### config.mk
export PLATFORM = asap7
export DESIGN_NAME = mem_access_stage
export DESIGN_NICKNAME = d
export VERILOG_FILES = /design/src/rtl/mem_stage_pkg.sv /design/src/rtl/dmem_handshake.sv /design/src/rtl/mem_access_stage.sv
export SDC_FILE = /design/constraint.sdc
export NUM_CORES = 1
export LEC_CHECK = 0
export BUFFER_PORTS_ARGS = -buffer_cell BUFx2_ASAP7_75t_R
export CORE_UTILIZATION = 48
export CORNER = TC
export DETAILED_ROUTE_END_ITERATION = 6
export PLACE_DENSITY = 0.9
export SYNTH_ARGS = -nofsm -noshare
export SYNTH_HDL_FRONTEND = slang
export SYNTH_HIERARCHICAL = 1
export SYNTH_MINIMUM_KEEP_SIZE = 0
export SYNTH_SLANG_ARGS = --single-unit
### constraint.sdc
# times in ps, capacitances in fF
create_clock -name clock -period 390 [get_ports clock]
set_input_delay 78 -clock clock [delete_from_list [all_inputs] [get_ports clock]]
set_output_delay 78 -clock clock [all_outputs]
set_load 2 [all_outputs]
### src/rtl/mem_stage_pkg.sv
// Shared types and constants for the MEM pipeline stage.
package mem_stage_pkg;

  localparam int unsigned XLEN        = 32;
  localparam int unsigned REG_AW      = 5;
  localparam int unsigned CNT_W       = 8;
  localparam int unsigned DEF_TIMEOUT = 255;

  // Low address bits that must be zero for a word access.
  localparam logic [XLEN-1:0] ALIGN_MASK = 32'h0000_0003;

  typedef enum logic [1:0] {
    ST_IDLE = 2'd0,
    ST_WAIT = 2'd1,
    ST_DONE = 2'd2
  } mem_state_e;

  // Payload captured when an access is accepted.
  typedef struct packed {
    logic            we;
    logic [XLEN-1:0] addr;
    logic [XLEN-1:0] wdata;
  } dmem_cmd_t;

  function automatic logic is_misaligned(input logic [XLEN-1:0] addr);
    return |(addr & ALIGN_MASK);
  endfunction

endpackage

### src/rtl/dmem_handshake.sv
// Data-memory req/ack sequencer: access FSM, timeout counter and the
// registered request / response fields.
module dmem_handshake
  import mem_stage_pkg::*;
#(
  parameter int unsigned TIMEOUT = DEF_TIMEOUT
) (
  input  logic            clk_i,
  input  logic            rst_ni,
  input  logic            start_i,
  input  dmem_cmd_t       cmd_i,
  input  logic            dmem_ack_i,
  input  logic [XLEN-1:0] dmem_rdata_i,
  output mem_state_e      state_o,
  output logic            err_o,
  output logic [XLEN-1:0] rdata_o,
  output logic            dmem_req_o,
  output logic            dmem_we_o,
  output logic [XLEN-1:0] dmem_addr_o,
  output logic [XLEN-1:0] dmem_wdata_o
);

  // Counter value seen on the last permitted WAIT cycle.
  localparam logic [CNT_W-1:0] LAST_CNT = CNT_W'(TIMEOUT - 1);

  mem_state_e       state_q, state_d;
  logic [CNT_W-1:0] cnt_q, cnt_d;
  logic             req_q, req_d;
  logic             we_q, we_d;
  logic [XLEN-1:0]  addr_q, addr_d;
  logic [XLEN-1:0]  wdata_q, wdata_d;
  logic [XLEN-1:0]  rdata_q, rdata_d;
  logic             err_q, err_d;

  // State and request registers; reset drops the request immediately.
  always_ff @(posedge clk_i or negedge rst_ni) begin
    if (!rst_ni) begin
      state_q <= ST_IDLE;
      cnt_q   <= '0;
      req_q   <= 1'b0;
      we_q    <= 1'b0;
      addr_q  <= '0;
      wdata_q <= '0;
      rdata_q <= '0;
      err_q   <= 1'b0;
    end else begin
      state_q <= state_d;
      cnt_q   <= cnt_d;
      req_q   <= req_d;
      we_q    <= we_d;
      addr_q  <= addr_d;
      wdata_q <= wdata_d;
      rdata_q <= rdata_d;
      err_q   <= err_d;
    end
  end

  // Next-state logic: accept, wait for ack or timeout (ack wins), report.
  always_comb begin
    state_d = state_q;
    cnt_d   = cnt_q;
    req_d   = req_q;
    we_d    = we_q;
    addr_d  = addr_q;
    wdata_d = wdata_q;
    rdata_d = rdata_q;
    err_d   = err_q;

    unique case (state_q)
      ST_IDLE: begin
        if (start_i) begin
          addr_d  = cmd_i.addr;
          wdata_d = cmd_i.wdata;
          we_d    = cmd_i.we;
          req_d   = 1'b1;
          cnt_d   = '0;
          err_d   = 1'b0;
          state_d = ST_WAIT;
        end
      end
      ST_WAIT: begin
        cnt_d = cnt_q + CNT_W'(1);
        if (dmem_ack_i) begin
          rdata_d = we_q ? '0 : dmem_rdata_i;
          req_d   = 1'b0;
          we_d    = 1'b0;
          state_d = ST_DONE;
        end else if (cnt_q == LAST_CNT) begin
          rdata_d = '0;
          req_d   = 1'b0;
          we_d    = 1'b0;
          err_d   = 1'b1;
          state_d = ST_DONE;
        end
      end
      ST_DONE: begin
        cnt_d   = '0;
        err_d   = 1'b0;
        state_d = ST_IDLE;
      end
      default: begin
        cnt_d   = '0;
        req_d   = 1'b0;
        we_d    = 1'b0;
        err_d   = 1'b0;
        state_d = ST_IDLE;
      end
    endcase
  end

  assign state_o      = state_q;
  assign err_o        = err_q;
  assign rdata_o      = rdata_q;
  assign dmem_req_o   = req_q;
  assign dmem_we_o    = we_q;
  assign dmem_addr_o  = addr_q;
  assign dmem_wdata_o = wdata_q;

endmodule

### src/rtl/mem_access_stage.sv
// MEM pipeline stage: forwards EX/MEM fields to MEMWB, runs loads/stores
// through dmem_handshake and stalls upstream while an access is pending.
module mem_access_stage
  import mem_stage_pkg::*;
#(
  parameter int unsigned TIMEOUT = DEF_TIMEOUT
) (
  input  logic              clock,
  input  logic              reset,
  input  logic [XLEN-1:0]   iInstr,
  input  logic              iRegWrite,
  input  logic              iMemToReg,
  input  logic              iMemRead,
  input  logic              iMemWrite,
  input  logic [XLEN-1:0]   iALUResult,
  input  logic [XLEN-1:0]   iWriteData,
  input  logic [REG_AW-1:0] iwriteRegWire,
  input  logic              ivalid,
  output logic [XLEN-1:0]   oInstr,
  output logic              oRegWrite,
  output logic              oMemToReg,
  output logic [XLEN-1:0]   oALUResult,
  output logic [REG_AW-1:0] owriteRegWire,
  output logic [XLEN-1:0]   oouputData,
  output logic              ovalid,
  output logic              oerr,
  output logic              stall,
  output logic              dmem_req,
  output logic              dmem_we,
  output logic [XLEN-1:0]   dmem_addr,
  output logic [XLEN-1:0]   dmem_wdata,
  input  logic              dmem_ack,
  input  logic [XLEN-1:0]   dmem_rdata
);

  logic       is_mem, is_mis, start;
  mem_state_e state;
  logic       acc_err;
  logic [XLEN-1:0] acc_rdata;
  dmem_cmd_t  cmd;

  assign is_mem = ivalid & (iMemRead | iMemWrite);
  assign is_mis = is_mem & is_misaligned(iALUResult);
  assign start  = is_mem & ~is_mis;

  assign cmd.we    = iMemWrite;
  assign cmd.addr  = iALUResult;
  assign cmd.wdata = iWriteData;

  dmem_handshake #(
    .TIMEOUT (TIMEOUT)
  ) u_hs (
    .clk_i        (clock),
    .rst_ni       (reset),
    .start_i      (start),
    .cmd_i        (cmd),
    .dmem_ack_i   (dmem_ack),
    .dmem_rdata_i (dmem_rdata),
    .state_o      (state),
    .err_o        (acc_err),
    .rdata_o      (acc_rdata),
    .dmem_req_o   (dmem_req),
    .dmem_we_o    (dmem_we),
    .dmem_addr_o  (dmem_addr),
    .dmem_wdata_o (dmem_wdata)
  );

  // MEMWB payload, stall and error; inputs are held upstream during a stall.
  always_comb begin
    oInstr        = iInstr;
    oRegWrite     = iRegWrite;
    oMemToReg     = iMemToReg;
    oALUResult    = iALUResult;
    owriteRegWire = iwriteRegWire;
    oouputData    = '0;
    ovalid        = ivalid;
    oerr          = 1'b0;
    stall         = 1'b0;

    unique case (state)
      ST_IDLE: begin
        if (is_mis) begin
          oRegWrite = 1'b0;
          oerr      = 1'b1;
        end else if (is_mem) begin
          stall  = 1'b1;
          ovalid = 1'b0;
        end
      end
      ST_WAIT: begin
        stall  = 1'b1;
        ovalid = 1'b0;
      end
      ST_DONE: begin
        oouputData = acc_rdata;
        if (acc_err) begin
          oRegWrite = 1'b0;
          oerr      = 1'b1;
        end
      end
      default: begin
        ovalid = 1'b0;
      end
    endcase

    if (!reset) begin
      stall  = 1'b0;
      ovalid = 1'b0;
      oerr   = 1'b0;
    end
  end

endmodule
### asap7_excerpts/config.mk
# Some lines of asap7/config.mk
# A value set with ?= is a default, which the design's own settings replace.
export DONT_USE_CELLS          = *x1p*_ASAP7* *xp*_ASAP7*
export DONT_USE_CELLS          += SDF* ICG*
export IO_PLACER_H             ?= M4
export IO_PLACER_V             ?= M5
export PLACE_DENSITY ?= 0.60
export MIN_ROUTING_LAYER       ?= M2
export MIN_CLK_ROUTING_LAYER   ?= M4
export MAX_ROUTING_LAYER       ?= M7
### asap7_excerpts/tech.lef
# Some lines of asap7/lef/asap7_tech_1x_201209.lef
LAYER M1
  TYPE ROUTING ;
  DIRECTION VERTICAL ;
  PITCH 0.036 ;
  WIDTH 0.018 ;
END M1
LAYER M2
  TYPE ROUTING ;
  DIRECTION HORIZONTAL ;
  WIDTH 0.018 ;
  PITCH 0.045 0.036 ;
END M2
LAYER M3
  TYPE ROUTING ;
  DIRECTION VERTICAL ;
  PITCH 0.036 ;
  WIDTH 0.018 ;
END M3
LAYER M4
  TYPE ROUTING ;
  DIRECTION HORIZONTAL ;
  PITCH 0.048 ;
  WIDTH 0.024 ;
END M4
LAYER M5
  TYPE ROUTING ;
  DIRECTION VERTICAL ;
  PITCH 0.048 ;
  WIDTH 0.024 ;
END M5
LAYER M6
  TYPE ROUTING ;
  DIRECTION HORIZONTAL ;
  PITCH 0.064 ;
  WIDTH 0.032 ;
END M6
LAYER M7
  TYPE ROUTING ;
  DIRECTION VERTICAL ;
  PITCH 0.064 ;
  WIDTH 0.032 ;
  TYPE ROUTING ;
  DIRECTION VERTICAL ;
END M7
# Some lines of asap7/lef/asap7sc7p5t_28_R_1x_220121a.lef
SITE asap7sc7p5t
  CLASS CORE ;
  SIZE 0.054 BY 0.270 ;
END asap7sc7p5t
### asap7_excerpts/setRC.tcl
# Some lines of asap7/setRC.tcl
# kohm/um and fF/um, for estimates until the routed wires are extracted.
set_layer_rc -layer M2 -resistance 4.62311E-02 -capacitance 1.84542E-01
set_layer_rc -layer M3 -resistance 3.63251E-02 -capacitance 1.53955E-01
set_layer_rc -layer M4 -resistance 2.03083E-02 -capacitance 1.89434E-01
set_layer_rc -layer M5 -resistance 1.93005E-02 -capacitance 1.71593E-01
set_layer_rc -layer M6 -resistance 1.18619E-02 -capacitance 1.76146E-01
set_layer_rc -layer M7 -resistance 1.25311E-02 -capacitance 1.47030E-01
set_wire_rc -signal -resistance 3.23151E-02 -capacitance 1.73323E-01
set_wire_rc -clock -resistance 5.13971E-02 -capacitance 1.44549E-01
### asap7_excerpts/cells.lib
/* Parts of the Liberty data used for synthesis and timing (excerpt, values as in the source). It
   holds, for a selection of cell families, the type with the most instances after synthesis of run
   1. It also covers part of the worst setup path after layout of run 1. Some of that path's arcs
   have their delay table, with only the index points near the path's slews and loads. The other
   tables are samples, cut to their first index points. All files have the units and conditions of
   the first. Everything else is left out. */
/* asap7/lib/NLDM/asap7sc7p5t_INVBUF_RVT_TT_nldm_220122.lib.gz */
library (asap7sc7p5t_INVBUF_RVT_TT_nldm_211120) {
  delay_model : table_lookup;
  capacitive_load_unit (1,ff);
  leakage_power_unit : "1pW";
  time_unit : "1ps";
  voltage_unit : "1V";
  nom_temperature : 25;
  nom_voltage : 0.7;
  operating_conditions (PVT_0P7V_25C) {
    process : 1;
    temperature : 25;
    voltage : 0.7;
  }
  lu_table_template (delay_template_7x7_x1) {
    variable_1 : input_net_transition;
    variable_2 : total_output_net_capacitance;
  }
  cell (BUFx2_ASAP7_75t_R) {
    area : 0.0729;
    leakage_power () {
      value : 136.426;
    }
    pin (Y) {
      direction : output;
      function : "A";
      timing () {
        related_pin : "A";
        timing_sense : positive_unate;
        timing_type : combinational;
        cell_rise (delay_template_7x7_x1) {
          index_1 ("10, 20");
          index_2 ("1.44, 2.88, 5.76");
          values ( \
            "18.9382, 22.2233, 28.3809", \
            "22.2077, 25.515, 31.5351" \
          );
        }
      }
    }
    pin (A) {
      direction : input;
      capacitance : 0.534279;
    }
  }
  cell (INVx1_ASAP7_75t_R) {
    area : 0.04374;
    leakage_power () {
      value : 51.1588;
    }
    pin (Y) {
      direction : output;
      function : "!A";
      timing () {
        related_pin : "A";
        timing_sense : negative_unate;
        timing_type : combinational;
        cell_rise (delay_template_7x7_x1) {
          index_1 ("10, 20, 40");
          index_2 ("1.44, 2.88, 5.76");
          values ( \
            "11.6159, 17.3129, 28.738", \
            "15.2686, 21.1646, 32.4575", \
            "20.6986, 28.2361, 39.9619" \
          );
        }
      }
    }
    pin (A) {
      direction : input;
      capacitance : 0.619928;
    }
  }
  cell (INVx2_ASAP7_75t_R) {
    area : 0.05832;
    pin (Y) {
      direction : output;
      function : "!A";
      timing () {
        related_pin : "A";
        timing_sense : negative_unate;
        timing_type : combinational;
        cell_fall (delay_template_7x7_x1) {
          index_1 ("40, 80, 160");
          index_2 ("1.44, 2.88, 5.76");
          values ( \
            "12.5998, 17.2747, 24.2315", \
            "16.4394, 22.9061, 32.6405", \
            "21.1929, 30.1373, 43.4081" \
          );
        }
      }
    }
    pin (A) {
      direction : input;
      capacitance : 1.19281;
    }
  }
}
/* asap7/lib/NLDM/asap7sc7p5t_SEQ_RVT_TT_nldm_220123.lib */
library (asap7sc7p5t_SEQ_RVT_TT_nldm_220123) {
  lu_table_template (delay_template_7x7) {
    variable_1 : input_net_transition;
    variable_2 : total_output_net_capacitance;
  }
  power_lut_template (passive_power_template_7x1) {
    variable_1 : input_transition_time;
  }
  cell (DFFASRHQNx1_ASAP7_75t_R) {
    area : 0.37908;
    leakage_power () {
      value : 288.555;
    }
    pin (QN) {
      direction : output;
      function : "IQN";
      timing () {
        related_pin : "CLK";
        timing_sense : non_unate;
        timing_type : rising_edge;
        cell_rise (delay_template_7x7) {
          index_1 ("20, 40");
          index_2 ("2.88, 5.76");
          values ( \
            "70.0939, 84.197", \
            "75.668, 89.7751" \
          );
        }
      }
    }
    pin (CLK) {
      direction : input;
      capacitance : 0.462899;
      internal_power () {
        when : "(!D * !RESETN * !SETN * !QN)";
        rise_power (passive_power_template_7x1) {
          index_1 ("5, 10, 20");
          values ( \
            "0.267014, 0.264108, 0.259228" \
          );
        }
      }
    }
    pin (D) {
      direction : input;
      capacitance : 0.561679;
    }
    pin (RESETN) {
      direction : input;
      capacitance : 0.73979;
    }
    pin (SETN) {
      direction : input;
      capacitance : 1.07945;
    }
    ff (IQN,IQNN) {
      clear : "!SETN";
      clocked_on : "CLK";
      next_state : "!D";
      preset : "!RESETN";
    }
  }
}
/* asap7/lib/NLDM/asap7sc7p5t_SIMPLE_RVT_TT_nldm_211120.lib.gz */
library (asap7sc7p5t_SIMPLE_RVT_TT_nldm_211120) {
  lu_table_template (delay_template_7x7_x1) {
    variable_1 : input_net_transition;
    variable_2 : total_output_net_capacitance;
  }
  cell (AND3x1_ASAP7_75t_R) {
    area : 0.08748;
    pin (Y) {
      direction : output;
      function : "(A * B * C)";
      timing () {
        related_pin : "B";
        timing_sense : positive_unate;
        timing_type : combinational;
        cell_rise (delay_template_7x7_x1) {
          index_1 ("40, 80, 160");
          index_2 ("0.72, 1.44");
          values ( \
            "30.2558, 34.1009", \
            "36.0929, 39.9638", \
            "44.0733, 48.1499" \
          );
        }
      }
    }
    pin (A) {
      direction : input;
      capacitance : 0.589755;
    }
    pin (B) {
      direction : input;
      capacitance : 0.553015;
    }
    pin (C) {
      direction : input;
      capacitance : 0.55229;
    }
  }
}
Word level (Yosys, flattened, before mapping)
Index checks and enable logic that the tools add are counted.

word-level totals
  output and inout bits = 172
  memories = 0
  logic and storage cells = 65
  latch bits = 0
  flip-flop bits (word level) = 109
  memory bits (read-only) = 0
  bits in writable memories = 0
  input port bits = 141

operators by class
  shift-type cells = 0
  bitwise operators = 6
  multiply operators = 0
  muxes and demuxes = 35
  eq/ne operators = 7
  div/mod/pow operators = 0
  reduce and logical (&&, ||, !) cells = 8
  order comparisons = 0
  add/sub/neg operators = 1

operator list
  kind                   count
  $mux W32               4
  $mux W1                18
  $pmux W8 S2            1
  $pmux W1 S2            5
  $add A8 B1 Y8 const B  1
  $eq A8 B8 Y1 const B   1
  $mux W8                1
  $mux W2                3
  $pmux W1 S3            2
  $reduce_and A2 Y1      3
  $reduce_and A3 Y1      2
  $ne A2 B2 Y1 const B   2
  $pmux W2 S2            1
  $and A1 B1 Y1          3
  $ne A3 B2 Y1 const B   1
  $eq A2 B1 Y1 const B   1
  $eq A2 B2 Y1 const B   1
  $logic_not A2 Y1       1
  $ne A2 B1 Y1 const B   1
  $not A1 Y1             2
  $reduce_bool A2 Y1     1
  $reduce_or A2 Y1       1
  $or A1 B1 Y1           1

Logic depth before layout (Yosys ltp)
Gate-level depths: netlist of run 1.

  depth in word-level cells = 7
  gate-level depth with buffers = 8
  depth with buffers taken out = 5

By module
The synthesis of run 1 kept the hierarchy.

by module, submodules not included
  module            sequential area each (um^2)  cells each  area an instance (um^2)  times used
  dmem_handshake    41.320                       486         72.302                   1
  mem_access_stage  0.000                        125         9.812                    1

Least setup slack after synthesis of run 1
Ideal clock, no wire load.

  path kind = input -> register
  from = input port iALUResult[0]
  to = register u_hs.addr_q[25], in the netlist u_hs/dmem_addr_o[25]
  slack = 102.4 ps
  library setup time = 19.2 ps
  buffers on the path = 3
  data arrival time = 268.4 ps
  stages on the path = 8
  data required time = 370.8 ps
  path through = NOR2x1 > OA211x2 > BUFx6f > AND3x1 > BUFx2 > BUFx2 > NOR2x1 > AO21x1

on the way
  cells in the longest elaborated chain, start to end = 5

ends and longest elaborated chain
  element                      line                    source
  from (decl)                  mem_access_stage.sv:15  input logic [XLEN-1:0] iALUResult,
  $reduce_or A2 Y1             mem_stage_pkg.sv:26     return |(addr & ALIGN_MASK);
  $and A1 B1 Y1                mem_access_stage.sv:43  assign is_mis = is_mem & is_misaligned(iALUResult);
  $not A1 Y1                   mem_access_stage.sv:44  assign start = is_mem & ~is_mis;
  $and A1 B1 Y1                mem_access_stage.sv:44
  via start                    mem_access_stage.sv:36  logic is_mem, is_mis, start;
  $reduce_and A2 Y1 (no line)  -
  to (signal assigned)         dmem_handshake.sv:51    addr_q <= addr_d;
  to (decl)                    dmem_handshake.sv:30    logic [XLEN-1:0] addr_q, addr_d;

The timed path passes the listed nets, and every way through them passes these cells.
A chain may end at the register's enable or synchronous reset.

Worst setup path after layout of run 1
  from = register u_hs.state_q[0], in the netlist u_hs/state_o[0]
  to = output port oouputData[28]

on the way
  cells in the longest elaborated chain, start to end = 2

ends and longest elaborated chain
  element                 line                    source
  from (decl)             dmem_handshake.sv:26    mem_state_e state_q, state_d;
  from (signal assigned)  dmem_handshake.sv:47    state_q <= state_d;
  $eq A2 B2 Y1            mem_access_stage.sv:80  unique case (state)
  $mux W32                mem_access_stage.sv:80
  to (decl)               mem_access_stage.sv:24  output logic [XLEN-1:0] oouputData,

Every way passes these cells.

Use of the excerpt's cells after synthesis of run 1
instances and area
  cell type                      count  total area (um^2)
  INVx1                          112    4.899
  DFFASRHQNx1                    109    41.320
  BUFx2                          103    7.509
  AND3x1                         69     6.036
  types not in the excerpt (21)  218    22.351
  total                          611    82.115

Cell delays on the worst setup path of the routed design of run 1
Extracted parasitics: loads include the wires, and delays are computed at the effective capacitance, not at the whole load.

launch
  path kind = register -> output
  clock arrival at the launching flip-flop = 65.9 ps

arcs
  cell type    arc        edge in and out  wire delay to the input (ps)  input transition (ps)  fanout  load (fF)  arc delay (ps)
  DFFASRHQNx1  CLK to QN  rise to rise     0.0                           30.4                   5       3.99       78.2
  INVx2        A to Y     rise to fall     0.4                           50.1                   7       5.15       24.4
  INVx1        A to Y     fall to rise     0.4                           30.0                   2       1.78       19.5
  BUFx4f       A to Y     rise to rise     0.1                           23.4                   32      23.48      36.9
  AND3x1       B to Y     rise to rise     12.2                          71.7                   1       0.68       34.7
  BUFx2        A to Y     rise to rise     0.1                           14.3                   1       2.35       22.3

at the end point
  data arrival time = 295.5 ps
  data required time = 312.0 ps
  slack = 16.5 ps

==> results.cfg, run 1 <==
[critical_path]
path_max_fanout = 32
critPathRequiredTime_ps = 312
r2r_slack_ps = 71
worst_setup_path_start_kind = flip-flop
path_class = reg2out
cp-startpoint = u_hs/state_o[0]
path_cells = INVx2 -> INVx1 -> BUFx4f -> AND3x1 -> BUFx2
crit_arrival_ps = 295
cp_slowest_cell = DFFASRHQNx1
rr_endpoint = u_hs/dmem_we_o
reg2reg_from = u_hs/cnt_q[1]
cpPeakStageDelay_ps = 78
r2r_cells = 4
endpoint_kind = output port

[pwr]
finalPower_uw = 931.2
ir_drop_mv = 2.357
power_density_nw_per_um2 = 9154
p_leak_nw = 67.89

[routing]
routedWlPerCell_um = 1.905
finalWirelength_um = 1852
drt-initial-drc-count = 270
m2_length_um = 670
wl_m3_um = 777
drc = 0
first_pass_iters = 4
via_count = 6305
wl_m4_um = 313
ant_nets = 0
vias_per_cell = 6.487

[timing]
setup_slack_ps = 16.53
setup_violations = 0
period_minus_slack_ps = 373.5
worst-slew-pin-transition_ps = 169.1
maxSlewHeadroom = 0.4714
fin_setup_tns_ps = 0
fin_worst_skew_ps = 4.736
rsz0062_at_grt = no
finalMaxSlewViolations = 0
fin_crit_sh = 0.9576
final_hold_viol_count = 0
max_freq_mhz = 2678

[floorplanning]
start_util = 0.4869
floorplan.rows = 48
die_w_um = 15.08
io_pins = 313
core_area_um2 = 168.7
die_h_um = 15.08
die-area_um2 = 227.4

[global_route]
grt_pass1_vias = 5626
grt_usage = 0.09616
grt_overflow = 0
grt_pass1_wl_um = 2824
grt_max_degree = 77

[clock_tree]
cts.htree.levels = 3
path_clk_slew_ps = 30
cts_tree = done
cts_buffers = 9
clock_latency_ps = 67
clock-root-buffer = BUFx4
clockBufferDepth = 2
cts_sinks = 109

[cells_and_area]
multi_input_area_um2 = 27.61
drive_gt1_frac = 0.3516
nets = 1012
regArea_um2 = 41.32
syn_to_final_growth_pct = 23.88
n_antenna_cell = 0
n_fill_cell = 862

[yosys]
yosysSeqAreaShare = 0.5032
ys_types = 25
synthTopCellsByCount = INVx1, DFFASRHQNx1, BUFx2
synthFlopType = DFFASRHQNx1
synth_most_common_cell = INVx1
ys_top_cells_by_area = DFFASRHQNx1, BUFx2, NOR2x1
ys_seq_elements = 109
yosysTopAreaCell = DFFASRHQNx1
syn_inst = 611
synthArstFlopShare = 1.000
synth_top_area_frac = 0.5032
synth_warnings = 33
syn_area_per_cell_um2 = 0.1344
netlist_area_um2 = 82.12

[place]
place_ws_ps = 72.40
gp_congestion = 0.5767
io_buffers = 236
dp_hpwl_um = 1405

[run_status]
outcome = complete, no violations

[run]
max-cap-violations = 0

[min_path]
hp-class = in2async
stage by stage:
stage / cells / instance area, µm² / utilization / hold slack [ps]
3_5_place_dp: 954 / 99.70 / 0.5911 / 59.92
2_1_floorplan: 719 / 86.84 / - / 56.84
6_report: 972 / 101.7 / 0.6031 / 17.26
3_3_place_gp: 954 / 99.70 / 0.5911 / 60.11
5_1_grt: 972 / 101.7 / 0.6031 / 12.51
4_1_cts: 971 / 101.6 / 0.6025 / 14.74
cell usage in the layout (no fill, tap or decap), types with 2 or more instances in the layout:
master and n:
AND2x2 4, AND3x1 69, AO21x1 67, AO221x1 4, AO221x2 29, AO32x1 2, AOI21x1 3, BUFx10 2
BUFx2 236, BUFx3 11, BUFx4 9, BUFx8 2, DFFASRHQNx1 109, INVx1 111, INVx3 2, NAND2x1 4
NOR2x1 71, OA211x2 2, OA21x2 3, OAI21x1 4, OR2x2 2, OR3x1 7, OR4x1 3, OR4x2 2
OR5x1 2, TIEHIx1 109
worst max-delay path by stage:
stage	end	slack, ps	cells past startpoint
after floorplan	u_hs/dmem_addr_o[25]	102	8
after global placement	u_hs/err_o	77	4
after detailed placement	u_hs/dmem_wdata_o[28]	72	7
after CTS	oouputData[26]	4	5
after global routing	oRegWrite	3	5
final	oouputData[28]	17	5
critical path, delay by kind of cell (launching register included):
family / cells / cell delay (ps)
buf+inv: 4 / 103
flops: 1 / 78
simple gates: 1 / 35
routing by layer:
metal / vias up / part of all wire / track usage
M1: 2310 / - / -
M3: 589 / 0.42 / 0.1669
M5: 22 / 0.048 / 0.03388
M2: 3238 / 0.36 / 0.2250
M6: 0 / 0.0011 / 0.003370
M4: 146 / 0.17 / 0.05116
M7: - / 0 / 0
state kept, by name, indices dropped and copies added (netlist names):
name and flops:
u_hs/dmem_req_o 1, u_hs/dmem_wdata_o 32, u_hs/state_o 2, u_hs/rdata_o 32
u_hs/cnt_q 8, u_hs/dmem_addr_o 32, u_hs/dmem_we_o 1, u_hs/err_o 1
cells by family after synthesis:
family,Yosys count,share of synthesized area
buffers and inverters,220,0.1600
and+or+nand+nor,165,0.1779
AOI/OAI and AO/OA,116,0.1584
DFF,109,0.5032
other,1,0.0005327
timing repair:
item,4_1_cts,5_1_grt
setup endpoints to repair,24,32
resized for setup,1,1
hold buffers,1,0
endpoints found under the hold margin,7,0
setup buffers,0,1
area by class of cell:
type                       count  area share
sequential                   109      0.4062
clock inverter                 4    0.003440
tie                          109     0.04687
tap                           96     0.02752
clock buffer                  12     0.01448
inverter                     112     0.04830
multi-input combinational    281      0.2715
timing repair buffer         249      0.1817
power by group:
| group | switching [mW] | total, mW | internal, mW |
|---|---|---|---|
| clock | 0.109 | 0.184 | 0.0749 |
| sequential | 0.0496 | 0.424 | 0.375 |
| combinational | 0.162 | 0.323 | 0.161 |
(Power assumes the default switching activity.)
==> run 2, diff against run 1 <==
--- a/config.mk
+++ b/config.mk
@@ -9,7 +9,7 @@
 export CORE_UTILIZATION = 48
 export CORNER = TC
 export DETAILED_ROUTE_END_ITERATION = 6
-export PLACE_DENSITY = 0.9
+export PLACE_DENSITY = 0.91
 export SYNTH_ARGS = -nofsm -noshare
 export SYNTH_HDL_FRONTEND = slang
 export SYNTH_HIERARCHICAL = 1
==> run 2 against run 1 <==
  * Register-to-register slack worse by 8 ps
  * Combinational power is essentially flat
  * Setup slack worse by 1.3 ps
  * Cell count is 0.41% higher
  * Power up 0.21%
  * Largest cell class unchanged
  * Final area up 0.89%
  * Critical path type unchanged
==> results.cfg, run 2 (synthesized netlist as in run 1, its figures left out) <==
[run_status]
outcome = complete, no violations

[timing]
setup_slack_ps = 15.22
rsz0062_at_grt = no
final_hold_viol_count = 0
fin_setup_tns_ps = 0
setup_violations = 0
maxSlewHeadroom = 0.5628
worst-slew-pin-transition_ps = 139.9
period_minus_slack_ps = 374.8
fin_crit_sh = 0.9610
max_freq_mhz = 2668
fin_worst_skew_ps = 5.187
finalMaxSlewViolations = 0

[routing]
drc = 0
finalWirelength_um = 1937
vias_per_cell = 6.554
first_pass_iters = 4
via_count = 6397
ant_nets = 0
routedWlPerCell_um = 1.985
drt-initial-drc-count = 230

[pwr]
ir_drop_mv = 3.555
p_leak_nw = 69.15
power_density_nw_per_um2 = 9093

[cells_and_area]
drive_gt1_frac = 0.3557
nets = 1016
layout.cells.most_common_list = BUFx2, INVx1, DFFASRHQNx1, TIEHIx1, NOR2x1
syn_to_final_growth_pct = 24.98
n_fill_cell = 840
n_antenna_cell = 0
layout.cells.most_common = BUFx2

[clock_tree]
cts_tree = done
clock-root-buffer = BUFx4
clockBufferDepth = 2
cts_hold_buffers = 0
clock_latency_ps = 68
cts.htree.levels = 3
cts_setup_buffers = 0
path_clk_slew_ps = 34
cts_buffers = 9
cts_sinks = 109

[place]
gp_congestion = 0.6013
dp_hpwl_um = 1497
io_buffers = 236
place_ws_ps = 50.74

[global_route]
gr-max-usage-layer = M2
grt_overflow = 0
use_m2 = 0.2322
grt_pass1_vias = 5865
grt_pass1_wl_um = 2958
grt_usage = 0.1010
m3_usage = 0.1787
use_m4 = 0.05690
grt_max_degree = 81

[critical_path]
endpoint_kind = output port
cp-startpoint = u_hs/state_o[1]
r2r_cells = 4
worst_setup_path_start_kind = flip-flop
critPathRequiredTime_ps = 312
reg2reg_from = u_hs/cnt_q[1]
crit_arrival_ps = 297
path_max_fanout = 26
rr_endpoint = u_hs/err_o
r2r_slack_ps = 63
path_class = reg2out

[floorplanning]
core_area_um2 = 168.7
floorplan.rows = 48
die_w_um = 15.08
io_pins = 313
die_h_um = 15.08
die-area_um2 = 227.4
start_util = 0.4869

[run]
max-cap-violations = 0

[min_path]
hp-class = in2async
==> run 2: cell count changes in the layout (fill, tap and decap cells not counted), sizes merged <==
cell,previous run,this run
BUF,261,263
CKINVDC,0,2
==> run 2: worst max path at each step <==
stage	slack (ps)	to	cells after the start
6_report	15	oouputData[8]	4
5_1_grt	4	oouputData[25]	5
4_1_cts	2	oouputData[25]	5
3_5_place_dp	51	u_hs/dmem_addr_o[13]	7
2_1_floorplan	102	u_hs/dmem_addr_o[25]	8
3_3_place_gp	57	u_hs/dmem_addr_o[26]	7
==> run 2: what timing repair did <==
action | 4_1_cts | 5_1_grt
pin swaps | 0 | 0
gates resized for setup | 2 | 1
setup endpoints to repair | 24 | 16
==> run 2: area by class of cell <==
type / instances / area (µm²) / share of cell area
flip-flops and latches: 109 / 41.32 / 0.4026
repair buffers: 253 / 19.00 / 0.1851
multi-input cells: 281 / 27.61 / 0.2691
clock inverters: 6 / 1.064 / 0.01037
clock buffers: 10 / 1.123 / 0.01094
well taps: 96 / 2.799 / 0.02728
inverters: 112 / 4.943 / 0.04816
tie cells: 109 / 4.768 / 0.04646
==> run 2: per-layer routing <==
| layer | vias up | wire length, µm |
|---|---|---|
| M1 | 2318 | - |
| M2 | 3315 | 673 |
| M3 | 603 | 817 |
| M4 | 145 | 356 |
| M5 | 16 | 88 |
| M6 | 0 | 1 |
| M7 | - | 0 |
==> run 2: where the power goes <==
| group | total, mW | internal (mW) | switching [mW] |
|---|---|---|---|
| registers | 0.427 | 0.375 | 0.0524 |
| logic | 0.324 | 0.162 | 0.162 |
| clock network | 0.182 | 0.0632 | 0.119 |
==> run 2: metrics by stage <==
stage | instance area [µm²] | std cells | util | hold WS, ps | total power [mW]
3_5_place_dp | 100.4 | 960 | 0.5953 | 59.93 | 0.7596
3_3_place_gp | 100.4 | 960 | 0.5953 | 59.11 | 0.7524
5_1_grt | 102.6 | 976 | 0.6085 | 15.69 | 0.9648
4_1_cts | 102.6 | 976 | 0.6084 | 18.43 | 0.9359
2_1_floorplan | 86.84 | 719 | - | 56.84 | 0.6583
6_report | 102.6 | 976 | 0.6085 | 19.16 | 0.9332
==> run 2: critical path, cell delays in order (launching register included) <==
cell and delay [ps]:
DFFASRHQNx1 67, INVx1 42, BUFx3 54, AND3x1 36, BUFx2 22
